--- src/rtl/mamba_pkg.sv ---
// Shared Mamba datapath types and helpers: state-vector typedef and the
// word/frame geometry functions used by the packer.
package mamba_pkg;

  localparam int TILE_SIZE_DEF  = 4;
  localparam int DATA_WIDTH_DEF = 16;

  typedef logic signed [DATA_WIDTH_DEF-1:0] elem_t;
  typedef elem_t [TILE_SIZE_DEF-1:0]        vec_t;

  // Vectors per packed output word.
  function automatic int calc_vpb(input int data_w, input int tile, input int dw);
    return data_w / (tile * dw);
  endfunction

  // Output words (beats) per frame.
  function automatic int calc_bpf(input int d, input int tile, input int vpb);
    return d / (tile * vpb);
  endfunction

endpackage

--- src/rtl/state_vec_packer.sv ---
// Packs TILE_SIZE-element state vectors into DATA_W-bit AXI-Stream words and
// marks frame ends. Optional flush of a partial word: STATE_VEC_PACKER_FLUSH_EN.
module state_vec_packer
  import mamba_pkg::*;
#(
  parameter int TILE_SIZE  = 4,
  parameter int DATA_WIDTH = 16,
  parameter int DATA_W     = 256,
  parameter int D          = 256
) (
  input  logic                            clk,
  input  logic                            rst_n,
  input  logic                            in_valid,
  output logic                            in_ready,
  input  logic [TILE_SIZE*DATA_WIDTH-1:0] in_vec,
  output logic                            m_axis_TVALID,
  input  logic                            m_axis_TREADY,
  output logic [DATA_W-1:0]               m_axis_TDATA,
  output logic                            m_axis_TLAST,
`ifdef STATE_VEC_PACKER_FLUSH_EN
  input  logic                            flush,
`endif
  output logic                            frame_done
);

  localparam int VEC_W  = TILE_SIZE * DATA_WIDTH;
  localparam int VPB    = calc_vpb(DATA_W, TILE_SIZE, DATA_WIDTH);
  localparam int BPF    = calc_bpf(D, TILE_SIZE, VPB);
  localparam int LANE_W = (VPB > 1) ? $clog2(VPB) : 1;
  localparam int BEAT_W = (BPF > 1) ? $clog2(BPF) : 1;
  localparam logic [LANE_W-1:0] LAST_LANE = LANE_W'(VPB - 1);
  localparam logic [BEAT_W-1:0] LAST_BEAT = BEAT_W'(BPF - 1);

  logic [LANE_W-1:0] lane_cnt_q, lane_cnt_d;
  logic [BEAT_W-1:0] beat_cnt_q, beat_cnt_d;
  logic [DATA_W-1:0] asm_q, asm_d;
  logic [DATA_W-1:0] out_data_q, out_data_d;
  logic              out_valid_q, out_valid_d;
  logic              out_last_q, out_last_d;

  logic              out_fire, out_stall, in_ready_c, in_fire, load;
  logic [DATA_W-1:0] word_next;
`ifdef STATE_VEC_PACKER_FLUSH_EN
  logic              flush_pend_q, flush_pend_d;
  logic              flush_req, flush_load;
`endif

  always_comb begin
    out_fire  = out_valid_q && m_axis_TREADY;
    out_stall = out_valid_q && !m_axis_TREADY;
`ifdef STATE_VEC_PACKER_FLUSH_EN
    flush_req  = flush || flush_pend_q;
    in_ready_c = !(out_stall && ((lane_cnt_q == LAST_LANE) || flush_req));
`else
    in_ready_c = !(out_stall && (lane_cnt_q == LAST_LANE));
`endif
    in_fire = in_valid && in_ready_c;

    // A new word starts from zero so unfilled lanes never carry stale data.
    word_next = (lane_cnt_q == '0) ? '0 : asm_q;
    if (in_fire) word_next[int'(lane_cnt_q)*VEC_W +: VEC_W] = in_vec;

    lane_cnt_d  = lane_cnt_q;
    beat_cnt_d  = beat_cnt_q;
    asm_d       = asm_q;
    out_data_d  = out_data_q;
    out_valid_d = out_valid_q;
    out_last_d  = out_last_q;
    load        = 1'b0;

    // The beat counter restarts after any last word, including a flushed one.
    if (out_fire) begin
      out_valid_d = 1'b0;
      beat_cnt_d  = out_last_q ? '0 : beat_cnt_q + 1'b1;
    end

    if (in_fire) begin
      if (lane_cnt_q == LAST_LANE) begin
        load       = 1'b1;
        lane_cnt_d = '0;
        asm_d      = '0;
      end else begin
        asm_d      = word_next;
        lane_cnt_d = lane_cnt_q + 1'b1;
      end
    end

`ifdef STATE_VEC_PACKER_FLUSH_EN
    flush_pend_d = 1'b0;
    flush_load   = 1'b0;
    if (flush_req) begin
      if (out_stall) begin
        flush_pend_d = 1'b1;
      end else if (in_fire || (lane_cnt_q != '0)) begin
        load       = 1'b1;
        flush_load = 1'b1;
        lane_cnt_d = '0;
        asm_d      = '0;
      end else begin
        beat_cnt_d = '0;
      end
    end
`endif

    // beat_cnt_d is the index of the word being loaded: the previous word has
    // either just left or the register was already empty.
    if (load) begin
      out_data_d  = word_next;
      out_valid_d = 1'b1;
      out_last_d  = (beat_cnt_d == LAST_BEAT);
`ifdef STATE_VEC_PACKER_FLUSH_EN
      if (flush_load) out_last_d = 1'b1;
`endif
    end
  end

  always_ff @(posedge clk or negedge rst_n) begin
    if (!rst_n) begin
      lane_cnt_q   <= '0;
      beat_cnt_q   <= '0;
      asm_q        <= '0;
      out_data_q   <= '0;
      out_valid_q  <= 1'b0;
      out_last_q   <= 1'b0;
`ifdef STATE_VEC_PACKER_FLUSH_EN
      flush_pend_q <= 1'b0;
`endif
    end else begin
      lane_cnt_q   <= lane_cnt_d;
      beat_cnt_q   <= beat_cnt_d;
      asm_q        <= asm_d;
      out_data_q   <= out_data_d;
      out_valid_q  <= out_valid_d;
      out_last_q   <= out_last_d;
`ifdef STATE_VEC_PACKER_FLUSH_EN
      flush_pend_q <= flush_pend_d;
`endif
    end
  end

  assign in_ready      = in_ready_c;
  assign m_axis_TVALID = out_valid_q;
  assign m_axis_TDATA  = out_data_q;
  assign m_axis_TLAST  = out_last_q;
  assign frame_done    = out_fire && out_last_q;

endmodule

--- config.mk ---
export PLATFORM = ihp-sg13g2
export DESIGN_NAME = state_vec_packer
export DESIGN_NICKNAME = d
export VERILOG_FILES = /design/src/rtl/mamba_pkg.sv /design/src/rtl/state_vec_packer.sv
export SDC_FILE = /design/constraint.sdc
export NUM_CORES = 1
export LEC_CHECK = 0
export ABC_AREA = 1
export BUFFER_PORTS_ARGS = -buffer_cell sg13g2_buf_2
export CAP_MARGIN = 30
export CORE_MARGIN = 20
export CORE_UTILIZATION = 51
export DETAILED_ROUTE_END_ITERATION = 12
export PLACE_DENSITY = 0.74
export SLEW_MARGIN = 40
export SYNTH_ARGS = -nofsm -noshare
export SYNTH_HDL_FRONTEND = slang
export SYNTH_SLANG_ARGS = --single-unit
--- constraint.sdc ---
create_clock -name clk -period 0.97 [get_ports clk]
set_input_delay 0.0485 -clock clk [delete_from_list [all_inputs] [get_ports clk]]
set_output_delay 0.0485 -clock clk [all_outputs]
set_load 0.01 [all_outputs]
==> out/results.md, run 1 <==
| Stage | Metric | Value |
|---|---|---|
| timing | Final-layout worst hold slack | -0.0209 ns |
| floorplanning | Boundary pin count | 328 |
| job | Number of violations of the max-capacitance limit | 0 |
| floorplanning | Effective utilization at floorplan | 51.8% |
| clock tree | Maximum buffer depth of the clock tree | 3 |
| logic synthesis | Dominant combinational cell family by area after synthesis | compound AO/OA/AOI/OAI gates |
| layout | Fraction of layout cells with a size suffix above 1 | 38.9% |
| power | Switching power as a share of total power | 26.7% |
| critical path | Start-to-end type of the worst setup path | flip-flop to flip-flop |
| global routing | Initial antenna violation count | 0 |
| clock tree | Clock-pin transition on the worst setup and hold timing paths | 0.03 ns |
| logic synthesis | Number of synthesis warnings | 1 |
| hold path | Cells on Worst Hold Path | 4 |
| route | Router iterations before antenna repair | 5 |
| power | Leakage dissipation | 1810 nW |
| timing | Fin Clk Skew | 0.0113 ns |
| place | Setup slack at placement | -0.224 ns |
| route | Post-detailed-route wirelength per cell | 37.2 µm |
| layout | Multi-input logic area | 12,800 µm² |
| critical path | Startpoint type of the worst setup path | flip-flop |
| global routing | Number of global-route vias before repair | 18.6k |
| clock tree | Clock network latency to the later pin of the worst-skew pair | 0.41 ns |
| route | Routed length on Metal4 | 6.95 mm |
| timing | Total count of hold-check failures in the final report | 1 |
| floorplanning | Die Area | 97,200 µm² |
| critical path | CP Max Fanout | 7 |
| layout | Filler-free cell count of the finished design | 2,839 |
| route | Number of DRC violations after detailed routing | 0 |
| layout | Area Growth Syn to Fin | 46.8% |
| place | Buffers added on ports | 327 |
| global routing | Maximum number of pins on one net before global-route repair | 17 |
| layout | Total number of nets in the final design | 2,902 |
| timing | Crit path time final | 1.20 ns |
| critical path | Worst reg-to-reg path cell count | 9 |
| logic synthesis | Compound-cell area share of the yosys netlist | 12.5% |
| route | Vias after detailed routing | 19.2k |
| route | Post-route antenna net violation count | 0 |
| route | Average via count per standard cell | 6.75 |
| power | Areal power density over the cells | 1570 nW/µm² |
| layout | Fill cell instance count of the final layout | 2,371 |
| logic synthesis | Xor-xnor portion of the synthesized cell area | 0.0385% |
| logic synthesis | Post-synthesis instance area | 37,700 µm² |
| floorplanning | Placeable Area | 72,800 µm² |
| place | Dpl hpwl | 67.7 mm |
| critical path | Data required, critical path | 1.20 ns |
| critical path | Endpoint kind of the worst setup timing path | flip-flop |
| outcome | Violations in the final reports | hold timing, fanout limit, setup timing |
| power | Clock Power Share | 20.8% |
| logic synthesis | Share of synthesized cell area in and, or, nand and nor gates | 11.8% |
| route | Detailed-routed wire length on Metal3 | 43.6 mm |
| clock tree | Sinks on Clock Net | 456 |
| logic synthesis | Number of synthesized register bits | 456 |
| power | Gate power share | 35.2% |
| route | DRC marker count from the first detailed-route iteration | 1,336 |
| hold path | Launch point of the worst hold path | m_axis_TREADY |
| logic synthesis | Count of cell types in the netlist | 27 |
| logic synthesis | Area share of the largest cell type after synthesis | 59.3% |
| timing | Final setup violation count | 456 |
| global routing | First-pass GRT wire length | 147 mm |
| layout | Count of antenna diodes in the layout | 0 |
| place | Placed instance count | 2,606 |
| logic synthesis | Total nets after synthesis | 2,076 |
| place | Global placement routability congestion | 0.585 |
| timing | Headroom to the max-slew limit | 89.7% |
| layout | Design area | 55,300 µm² |
| timing | Transition time at the pin with the least slew margin | 0.258 ns |
| timing | Number of max-fanout violations in the final report | 1 |
| critical path | Worst R2R End | asm_q[136] |
| timing | Final worst path period share | 124% |
| global routing | Overflow left after global routing | 0 |
| hold path | Hold path endpoint | m_axis_TVALID |
| clock tree | TritonCTS Buffers | 74 |
| layout | Area used by sequential logic in the layout | 22,300 µm² |
| route | Total routed wire length on the Metal2 layer | 55.2 mm |
| power | Overall Power | 86.8 mW |
| timing | Worst setup margin | -0.232 ns |
| critical path | Signal arrival time at the worst endpoint | 1.44 ns |
| logic synthesis | Mean instance size in the synthesized netlist | 18.8 µm² |
| logic synthesis | Mux share of post-synthesis cell area | 6.16% |
| critical path | Beginning of the worst register-to-register path | lane_cnt_q[1] |
| timing | Setup repair after global routing missed its margin | true |
| clock tree | Root buffer cell | sg13g2_buf_8 |
| hold path | Hold/Removal Path Class | primary input to flip-flop |
| floorplanning | Tap cell count | 0 |
| floorplanning | Total number of placement rows | 71 |
| logic synthesis | Register area share after synthesis | 59.3% |
| place | Placed instance area | 43,700 µm² |
| floorplanning | Die boundary height | 312 µm |
| logic synthesis | Cells after Synth | 2,008 |
| outcome | Outcome | finished with violations |
| global routing | Global-route total usage across every layer | 12.9% |
| power | Proportion of power drawn by flip-flops and latches | 44.0% |
| timing | Total negative slack for setup checks | -69.50 ns |
| timing | Number of slew-limit violations in the final report | 0 |
| clock tree | H-Tree Level Count | 4 |
| logic synthesis | Cell type with the highest aggregate area in the netlist | sg13g2_dfrbpq_1 |
| floorplanning | Die extent in x | 312 µm |
| logic synthesis | Biggest area contributors in the synthesized netlist | sg13g2_dfrbpq_1, sg13g2_o21ai_1, sg13g2_mux2_1, sg13g2_buf_8, sg13g2_nand2_1 |
| timing | FMAX | 832 MHz |
| power | Net load switching power | 23.2 mW |
| route | Final wirelength | 106 mm |
| clock tree | TritonCTS clock tree | built |
| layout | End-of-flow core utilization | 76.0% |
| power | Cell Int Power | 63.6 mW |
| critical path | R2R Setup Slk | -0.23 ns |
| power | Peak supply drop | 24.1 mV |
[routing by layer]
metal   vias to the layer above  share of wire (%)  GRT usage [%]
Metal1                     8794                  -              -
Metal2                     9340                 52           32.8
Metal3                     1017                 41           19.5
Metal4                        8                6.6          0.776
Metal5                        -              0.059              0
[power groups by stage]
stage | clock network (mW) | logic, mW | registers [mW]
floorplan | 0 | 10.9 | 37.8
global placement | 0 | 20.0 | 37.5
detailed placement | 0 | 20.6 | 37.7
CTS | 17.9 | 26.7 | 37.8
global route | 18.7 | 32.1 | 38.6
finish | 18.1 | 30.5 | 38.2
[worst max-delay path, stage by stage, from the launching register on]
cell and delay (ns):
sg13g2_dfrbpq_2 0.21, sg13g2_nand2_2 0.07, sg13g2_buf_2 0.10, sg13g2_inv_4 0.03, sg13g2_nor2_2 0.09, sg13g2_buf_2 0.11
sg13g2_inv_4 0.05, sg13g2_buf_8 0.09, sg13g2_buf_2 0.09, sg13g2_o21ai_1 0.19
[worst max path at each step]
stage                             start                end  slack, ns  cells after the start
after floorplan           lane_cnt_q[1]  m_axis_TDATA[124]      -0.04                      7
after global placement    lane_cnt_q[1]   m_axis_TDATA[57]      -0.18                      6
after detailed placement  lane_cnt_q[0]  m_axis_TDATA[123]      -0.22                      6
after CTS                 m_axis_TVALID           in_ready      -0.17                      5
after global routing      lane_cnt_q[0]         asm_q[136]      -0.31                      9
final                     lane_cnt_q[1]         asm_q[136]      -0.23                      9
[state kept, by name, summed over array words and instances (netlist names)]
name / count
m_axis_TDATA: 256
m_axis_TVALID: 1
asm_q: 192
lane_cnt_q: 2
beat_cnt_q: 4
m_axis_TLAST: 1
[cells in the mapped netlist]
| master | number |
|---|---|
| sg13g2_a21oi_1 | 163 |
| sg13g2_a21oi_2 | 1 |
| sg13g2_buf_1 | 1 |
| sg13g2_buf_16 | 1 |
| sg13g2_buf_2 | 55 |
| sg13g2_buf_4 | 30 |
| sg13g2_buf_8 | 73 |
| sg13g2_dfrbpq_1 | 456 |
| sg13g2_inv_1 | 198 |
| sg13g2_inv_2 | 3 |
| sg13g2_inv_4 | 3 |
| sg13g2_inv_8 | 1 |
| sg13g2_mux2_1 | 128 |
| sg13g2_nand2_1 | 232 |
| sg13g2_nand2_2 | 3 |
| sg13g2_nand2b_1 | 4 |
| sg13g2_nand3_1 | 2 |
| sg13g2_nand3b_1 | 1 |
| sg13g2_nand4_1 | 128 |
| sg13g2_nor2_1 | 163 |
| sg13g2_nor2_2 | 2 |
| sg13g2_nor2b_1 | 2 |
| sg13g2_nor2b_2 | 1 |
| sg13g2_nor3_1 | 2 |
| sg13g2_nor3_2 | 1 |
| sg13g2_o21ai_1 | 353 |
| sg13g2_xnor2_1 | 1 |
[logic make-up (layout without fill, tap and decap cells)]
kind of cell | after synthesis | count (layout)
buffers and inverters | 365 | 1196
and+or+nand+nor | 541 | 541
xor gates and xnor gates | 1 | 1
DFF | 456 | 456
muxes | 128 | 128
AOI/OAI and AO/OA | 517 | 517
[placed cells by master (no fill, tap or decap)]
cell type,count
sg13g2_nor2_1,34
sg13g2_a21oi_2,124
sg13g2_nand2b_1,4
sg13g2_dfrbpq_1,453
sg13g2_inv_8,2
sg13g2_nand3b_1,1
sg13g2_nand4_1,128
sg13g2_dfrbpq_2,3
sg13g2_buf_8,150
sg13g2_dlygate4sd3_1,65
sg13g2_nand3_1,2
sg13g2_buf_4,20
sg13g2_inv_4,4
sg13g2_inv_2,4
sg13g2_buf_1,152
sg13g2_nor3_2,2
sg13g2_inv_1,194
sg13g2_nor3_1,1
sg13g2_buf_16,206
sg13g2_nor2b_1,2
sg13g2_o21ai_1,353
sg13g2_inv_16,1
sg13g2_a21oi_1,40
sg13g2_mux2_1,128
sg13g2_nor2_2,131
sg13g2_buf_2,398
sg13g2_nand2_1,177
sg13g2_xnor2_1,1
sg13g2_nand2_2,58
sg13g2_nor2b_2,1
[repair_timing]
item | CTS | global route
hold buffers | 64 | 1
hold endpoints to repair | 343 | 3
pin swaps | 69 | 83
setup endpoints to repair | 452 | 455
setup buffers | 42 | 51
resized for setup | 455 | 258
[cell type report]
cell class                 instances  share of cell area [%]
sequential                       456                    40.4
multi-input combinational       1187                    23.2
inverter                         205                    2.17
clock buffer                      81                    6.60
timing repair buffer             910                    27.7
(Power assumes the default switching activity.)
==> run 2, diff against run 1 <==
- REMOVE_ABC_BUFFERS: default -> 1
==> run 2 against run 1 <==
  * The run ends with fanout limit, setup timing unresolved
  * Clock skew shrank 0.0052 ns
  * Cell area shrank 2.4%
  * Sequential share of layout area grew 0.98 points
  * Via count grew 0.71%
  * Largest cell class unchanged
==> out/results.md, run 2 (synthesis gave the netlist of run 1 again) <==
| Stage | Metric | Value |
|---|---|---|
| outcome | Outcome | finished with violations |
| outcome | Violations in the final reports | fanout limit, setup timing |
| floorplanning | Die extent in x | 312 µm |
| clock tree | Root buffer cell | sg13g2_buf_8 |
| clock tree | TritonCTS Buffers | 74 |
| clock tree | Sinks on Clock Net | 456 |
| timing | Worst setup margin | -0.267 ns |
| floorplanning | Die boundary height | 312 µm |
| power | Areal power density over the cells | 1580 nW/µm² |
| route | Average via count per standard cell | 6.87 |
| floorplanning | Placeable Area | 72,800 µm² |
| critical path | Crit path cell chain | buf_8 > buf_16 > inv_8 > nand3_1 > buf_2 > buf_16 > buf_8 > buf_8 > nor2_2 > a21oi_2 > o21ai_1 |
| clock tree | Clock-pin transition on the worst setup and hold timing paths | 0.03 ns |
| floorplanning | Total number of placement rows | 71 |
| power | Leakage dissipation | 1850 nW |
| critical path | Max incr delay on CP | 0.19 ns |
| global routing | Maximum number of pins on one net before global-route repair | 17 |
| timing | Setup repair after global routing missed its margin | true |
| global routing | Grt Metal3 use | 19.0% |
| layout | Largest register FFs | 256 |
| power | Gate power share | 34.3% |
| critical path | Endpoint kind of the worst setup timing path | flip-flop |
| timing | Number of slew-limit violations in the final report | 0 |
| layout | End-of-flow core utilization | 74.2% |
| power | Switching power as a share of total power | 26.7% |
| global routing | Number of global-route vias before repair | 18.6k |
| global routing | Initial antenna violation count | 0 |
| timing | Final setup violation count | 456 |
| timing | Crit path time final | 1.24 ns |
| critical path | Slowest library cell on the worst path | sg13g2_dfrbpq_2 |
| route | Router iterations before antenna repair | 5 |
| timing | Total negative slack for setup checks | -81.47 ns |
| global routing | Metal4 routing resource usage after global routing | 0.358% |
| critical path | Startpoint type of the worst setup path | flip-flop |
| timing | Number of max-fanout violations in the final report | 1 |
| global routing | GRT Max-Usage Layer | Metal2 |
| timing | Headroom to the max-slew limit | 90.6% |
| layout | Leading cell types in the layout, fill and taps excluded | sg13g2_dfrbpq_1, sg13g2_buf_2, sg13g2_o21ai_1 |
| power | Peak supply drop | 38.3 mV |
| clock tree | Clock network latency to the later pin of the worst-skew pair | 0.40 ns |
| global routing | GRT Metal2 Usage | 32.7% |
| layout | Leading cell type in the layout, fill and taps excluded | sg13g2_dfrbpq_1 |
| power | Overall Power | 85.3 mW |
| floorplanning | Effective utilization at floorplan | 51.8% |
| power | Cell Int Power | 62.6 mW |
| place | Buffers added on ports | 327 |
| critical path | CP Max Fanout | 7 |
| place | Dpl hpwl | 66.6 mm |
| layout | Fill cell instance count of the final layout | 2,540 |
| global routing | Overflow left after global routing | 0 |
| clock tree | TritonCTS clock tree | built |
| critical path | Signal arrival time at the worst endpoint | 1.49 ns |
| critical path | Worst R2R End | asm_q[177] |
| critical path | R2R Setup Slk | -0.27 ns |
| timing | Fin Clk Skew | 0.00613 ns |
| timing | Transition time at the pin with the least slew margin | 0.235 ns |
| floorplanning | Boundary pin count | 328 |
| layout | Fraction of layout cells with a size suffix above 1 | 36.8% |
| power | Net load switching power | 22.7 mW |
| route | Number of DRC violations after detailed routing | 0 |
| critical path | Worst reg-to-reg path cell count | 11 |
| global routing | First-pass GRT wire length | 145 mm |
| route | Post-detailed-route wirelength per cell | 37.3 µm |
| power | Clock Power Share | 21.2% |
| route | Vias after detailed routing | 19.3k |
| critical path | Start-to-end type of the worst setup path | flip-flop to flip-flop |
| layout | Area Growth Syn to Fin | 43.3% |
| layout | Count of antenna diodes in the layout | 0 |
| floorplanning | Die Area | 97,200 µm² |
| layout | Total number of nets in the final design | 2,873 |
| route | DRC marker count from the first detailed-route iteration | 1,366 |
| critical path | Data required, critical path | 1.23 ns |
| route | Post-route antenna net violation count | 0 |
| global routing | Global-route total usage across every layer | 12.7% |
| job | Number of violations of the max-capacitance limit | 0 |
| place | Global placement routability congestion | 0.555 |
| timing | FMAX | 809 MHz |
| hold path | Hold/Removal Path Class | primary input to async pin |
| timing | Total count of hold-check failures in the final report | 0 |
| critical path | Cell with the most instances on the worst path | sg13g2_buf_8 |
| clock tree | Maximum buffer depth of the clock tree | 3 |
| power | Proportion of power drawn by flip-flops and latches | 44.5% |
| critical path | Beginning of the worst register-to-register path | lane_cnt_q[0] |
| timing | Final worst path period share | 127% |
| route | Final wirelength | 105 mm |
| floorplanning | Tap cell count | 0 |
| clock tree | H-Tree Level Count | 4 |
run 2: cell count changes in the layout (fill, tap and decap cells not counted), sizes merged:
| cell | previous run | this run |
|---|---|---|
| buf | 926 | 897 |
run 2: cell type report:
type	count	area, µm²	share of cell area (%)
inverters	205	1190	2.20
flip-flops and latches	456	22300	41.4
clock buffers	81	3650	6.76
multi-input cells	1187	12600	23.3
repair buffers	881	14300	26.4
run 2: how the worst max path moves through the flow:
stage             startpoint           endpoint  slack [ns]
3_3_place_gp   lane_cnt_q[1]         asm_q[152]       -0.47
5_1_grt        lane_cnt_q[1]          asm_q[50]       -0.36
3_5_place_dp   lane_cnt_q[0]   m_axis_TDATA[56]       -0.58
6_report       lane_cnt_q[0]         asm_q[177]       -0.27
2_1_floorplan  lane_cnt_q[0]  m_axis_TDATA[192]       -7.72
4_1_cts        lane_cnt_q[0]  m_axis_TDATA[205]       -0.20
run 2: metal layers:
metal	share of wire [%]	routed length (µm)
Metal2	52	54800
Metal3	41	42500
Metal4	7.2	7510
Metal5	0.089	93
run 2: timing repair:
action	in CTS	in global routing
endpoints found under the hold margin	423	4
endpoints found under the setup margin	453	455
gates resized for setup	382	191
hold buffers	64	1
pin swaps	61	50
setup buffers	37	46
run 2: stage by stage:
stage / area [µm²] / hold slack (ns) / instances / setup WS [ns]
floorplan: 35000 / 0.146 / 1848 / -7.72
global placement: 43800 / 0.254 / 2585 / -0.470
detailed placement: 43800 / 0.260 / 2588 / -0.581
CTS: 51900 / -0.138 / 2769 / -0.196
global route: 54000 / 0.0307 / 2810 / -0.364
finish: 54000 / 0.0682 / 2810 / -0.267
run 2: power by group through the flow:
stage | clock, mW | sequential (mW) | combinational, mW
CTS | 17.9 | 37.7 | 25.4
global route | 18.7 | 38.4 | 31.0
floorplan | 0 | 38.0 | 7.78
global placement | 0 | 37.5 | 20.5
detailed placement | 0 | 37.6 | 21.1
finish | 18.1 | 38.0 | 29.3
run 2: critical path: cells and delay by family (launching register included):
family / cells / cell delay, ns
compound gates: 2 / 0.18
buf+inv: 7 / 0.57
flops: 1 / 0.19
simple gates: 2 / 0.14
==> run 3, diff against run 2 <==
- CORE_UTILIZATION: 51 -> 48
- PLACE_DENSITY: 0.74 -> 0.7
- SETUP_SLACK_MARGIN: default -> 0.05
==> run 3 against run 2 <==
  * The flow still finishes with violations (fanout limit, setup timing)
  * First-iteration DRC count decreased by 30%
  * Maximum frequency rose by 5.1%
  * Cell area shrank 2.1%
  * Sequential cell count unchanged
  * Sequential share of layout area is 0.91 points higher
  * Power down 3.8%
  * Combinational power shrank 11%
  * Die area grew 5.4%
  * Global-route usage fell by 1.3 points
  * Core utilization down 5.8 points
==> out/results.md, run 3 (synthesis gave the netlist of run 1 again) <==
| Stage | Metric | Value |
|---|---|---|
| power | Leakage dissipation | 2120 nW |
| place | Placed instance count | 2,618 |
| floorplanning | Die boundary height | 320 µm |
| floorplanning | Effective utilization at floorplan | 48.8% |
| critical path | Max incr delay on CP | 0.22 ns |
| place | Placed instance area | 43,900 µm² |
| layout | Fill cell instance count of the final layout | 3,170 |
| floorplanning | Total number of placement rows | 73 |
| clock tree | Root buffer cell | sg13g2_buf_16 |
| critical path | Startpoint type of the worst setup path | flip-flop |
| timing | Crit path time final | 1.18 ns |
| layout | Total number of nets in the final design | 2,880 |
| outcome | Outcome | finished with violations |
| critical path | Signal arrival time at the worst endpoint | 1.37 ns |
| timing | Total negative slack for setup checks | -55.23 ns |
| layout | Filler-free cell count of the finished design | 2,817 |
| route | Post-route antenna net violation count | 0 |
| critical path | Crit path cell chain | nand2_2 > nor3_2 > buf_8 > buf_8 > buf_8 > buf_4 > mux2_1 |
| layout | Area Growth Syn to Fin | 40.3% |
| critical path | Start-to-end type of the worst setup path | flip-flop to flip-flop |
| layout | Design area | 52,800 µm² |
| global routing | First-pass GRT wire length | 137 mm |
| power | Overall Power | 82.1 mW |
| floorplanning | Placeable Area | 77,200 µm² |
| power | Areal power density over the cells | 1550 nW/µm² |
| floorplanning | Boundary pin count | 328 |
| layout | Leading cell type in the layout, fill and taps excluded | sg13g2_dfrbpq_1 |
| critical path | Cell type group with the largest total delay on the critical path | buffers and inverters |
| route | Router iterations before antenna repair | 4 |
| layout | Largest register FFs | 256 |
| clock tree | H-Tree Level Count | 4 |
| outcome | Violations in the final reports | fanout limit, setup timing |
| power | Proportion of power drawn by flip-flops and latches | 46.1% |
| timing | Final-layout worst hold slack | 0.0727 ns |
| global routing | Number of global-route vias before repair | 18.2k |
| timing | FMAX | 850 MHz |
| timing | Fin Clk Skew | 0.00645 ns |
| clock tree | TritonCTS clock tree | built |
| critical path | Cell with the most instances on the worst path | sg13g2_buf_8 |
| timing | Total count of hold-check failures in the final report | 0 |
| timing | Setup repair after global routing missed its margin | true |
| timing | Final setup violation count | 452 |
| clock tree | Maximum buffer depth of the clock tree | 3 |
| timing | Headroom to the max-slew limit | 90.4% |
| clock tree | TritonCTS Buffers | 74 |
| power | Clock Power Share | 21.9% |
| power | Gate power share | 32.0% |
| route | Post-detailed-route wirelength per cell | 32.9 µm |
| global routing | Initial antenna violation count | 0 |
| power | Cell Int Power | 61.0 mW |
| timing | Number of max-fanout violations in the final report | 1 |
| clock tree | Sinks on Clock Net | 456 |
| power | Peak supply drop | 38.4 mV |
| global routing | Maximum number of pins on one net before global-route repair | 17 |
| critical path | R2R Setup Slk | -0.21 ns |
| layout | Multi-input logic area | 12,400 µm² |
| timing | Number of slew-limit violations in the final report | 0 |
| place | Global placement routability congestion | 0.563 |
| route | DRC marker count from the first detailed-route iteration | 951 |
| power | Net load switching power | 21.0 mW |
| layout | Area used by sequential logic in the layout | 22,300 µm² |
| route | Vias after detailed routing | 17.8k |
| place | Buffers added on ports | 327 |
| place | Dpl hpwl | 66.2 mm |
| layout | Leading cell types in the layout, fill and taps excluded | sg13g2_dfrbpq_1, sg13g2_buf_2, sg13g2_o21ai_1 |
| floorplanning | Tap cell count | 0 |
| layout | Fraction of layout cells with a size suffix above 1 | 35.3% |
| global routing | Overflow left after global routing | 0 |
| route | Final wirelength | 92.7 mm |
| critical path | Endpoint kind of the worst setup timing path | flip-flop |
| clock tree | Clock-pin transition on the worst setup and hold timing paths | 0.02 ns |
| route | Number of DRC violations after detailed routing | 0 |
| floorplanning | Die extent in x | 320 µm |
| timing | Transition time at the pin with the least slew margin | 0.241 ns |
| timing | Worst setup margin | -0.206 ns |
| job | Number of violations of the max-capacitance limit | 0 |
| timing | Final worst path period share | 121% |
| place | Setup slack at placement | -0.324 ns |
| critical path | Combined buffer and inverter count along the critical path | 4 |
| power | Switching power as a share of total power | 25.6% |
| critical path | CP Max Fanout | 8 |
| layout | Count of antenna diodes in the layout | 0 |
| floorplanning | Die Area | 103,000 µm² |
| layout | End-of-flow core utilization | 68.4% |
| critical path | Slowest library cell on the worst path | sg13g2_dfrbpq_2 |
| route | Average via count per standard cell | 6.30 |
| global routing | Global-route total usage across every layer | 11.3% |
| clock tree | Clock network latency to the later pin of the worst-skew pair | 0.32 ns |
| critical path | Data required, critical path | 1.17 ns |
| hold path | Hold/Removal Path Class | primary input to flip-flop |
run 3: cell types whose count changed in the layout (fill, tap and decap cells not counted), moves of 13 or more:
cell | previous run | this run
sg13g2_a21oi_1 | 41 | 90
sg13g2_nand2_2 | 10 | 67
sg13g2_buf_8 | 159 | 136
sg13g2_nand2_1 | 225 | 168
sg13g2_nor2_2 | 109 | 70
sg13g2_buf_16 | 177 | 157
sg13g2_nor2_1 | 56 | 95
sg13g2_buf_2 | 408 | 421
sg13g2_buf_1 | 117 | 137
sg13g2_a21oi_2 | 123 | 74
sg13g2_buf_4 | 36 | 54
run 3: routing by layer:
metal / track usage (%) / vias to the layer above / part of all wire, % / wire (µm)
Metal5: 0 / - / 0.014 / 13
Metal4: 0.179 / 4 / 3.1 / 2900
Metal3: 17.8 / 476 / 43 / 40300
Metal2: 28.5 / 8507 / 53 / 49500
Metal1: - / 8773 / - / -
run 3: worst paths after layout:
path,cells past startpoint,from,end
max in group asynchronous,5,rst_n,m_axis_TDATA[88]
max reg2reg,7,lane_cnt_q[0],m_axis_TDATA[12]
min in group asynchronous,1,rst_n,asm_q[181]
min reg2reg,2,m_axis_TDATA[203],m_axis_TDATA[203]
min,4,m_axis_TREADY,m_axis_TVALID
max,7,lane_cnt_q[0],m_axis_TDATA[12]
run 3: final cells by class:
class / count / share of cell area (%)
Sequential cell: 456 / 42.3
Multi-Input combinational cell: 1187 / 23.4
Inverter: 205 / 2.23
Timing Repair Buffer: 888 / 25.2
Clock buffer: 81 / 6.95
run 3: timing repair:
item,CTS,global route
endpoints found under the hold margin,130,0
resized for setup,361,105
hold buffers,64,0
setup buffers,43,16
endpoints found under the setup margin,454,457
pin swaps,41,14
run 3: tightest hold or removal path: cells and delay by family:
kind / cells / cell delay [ns]
buf+inv: 2 / 0.15
simple gates: 2 / 0.14
run 3: power by group through the flow:
stage / Sequential [mW] / Clock (mW) / Combinational, mW
after global routing: 38.3 / 18.7 / 28.1
after detailed placement: 37.7 / 0 / 20.8
final: 37.9 / 18.0 / 26.2
after floorplan: 38.0 / 0 / 7.78
after CTS: 37.8 / 18.0 / 24.8
after global placement: 37.6 / 0 / 20.3
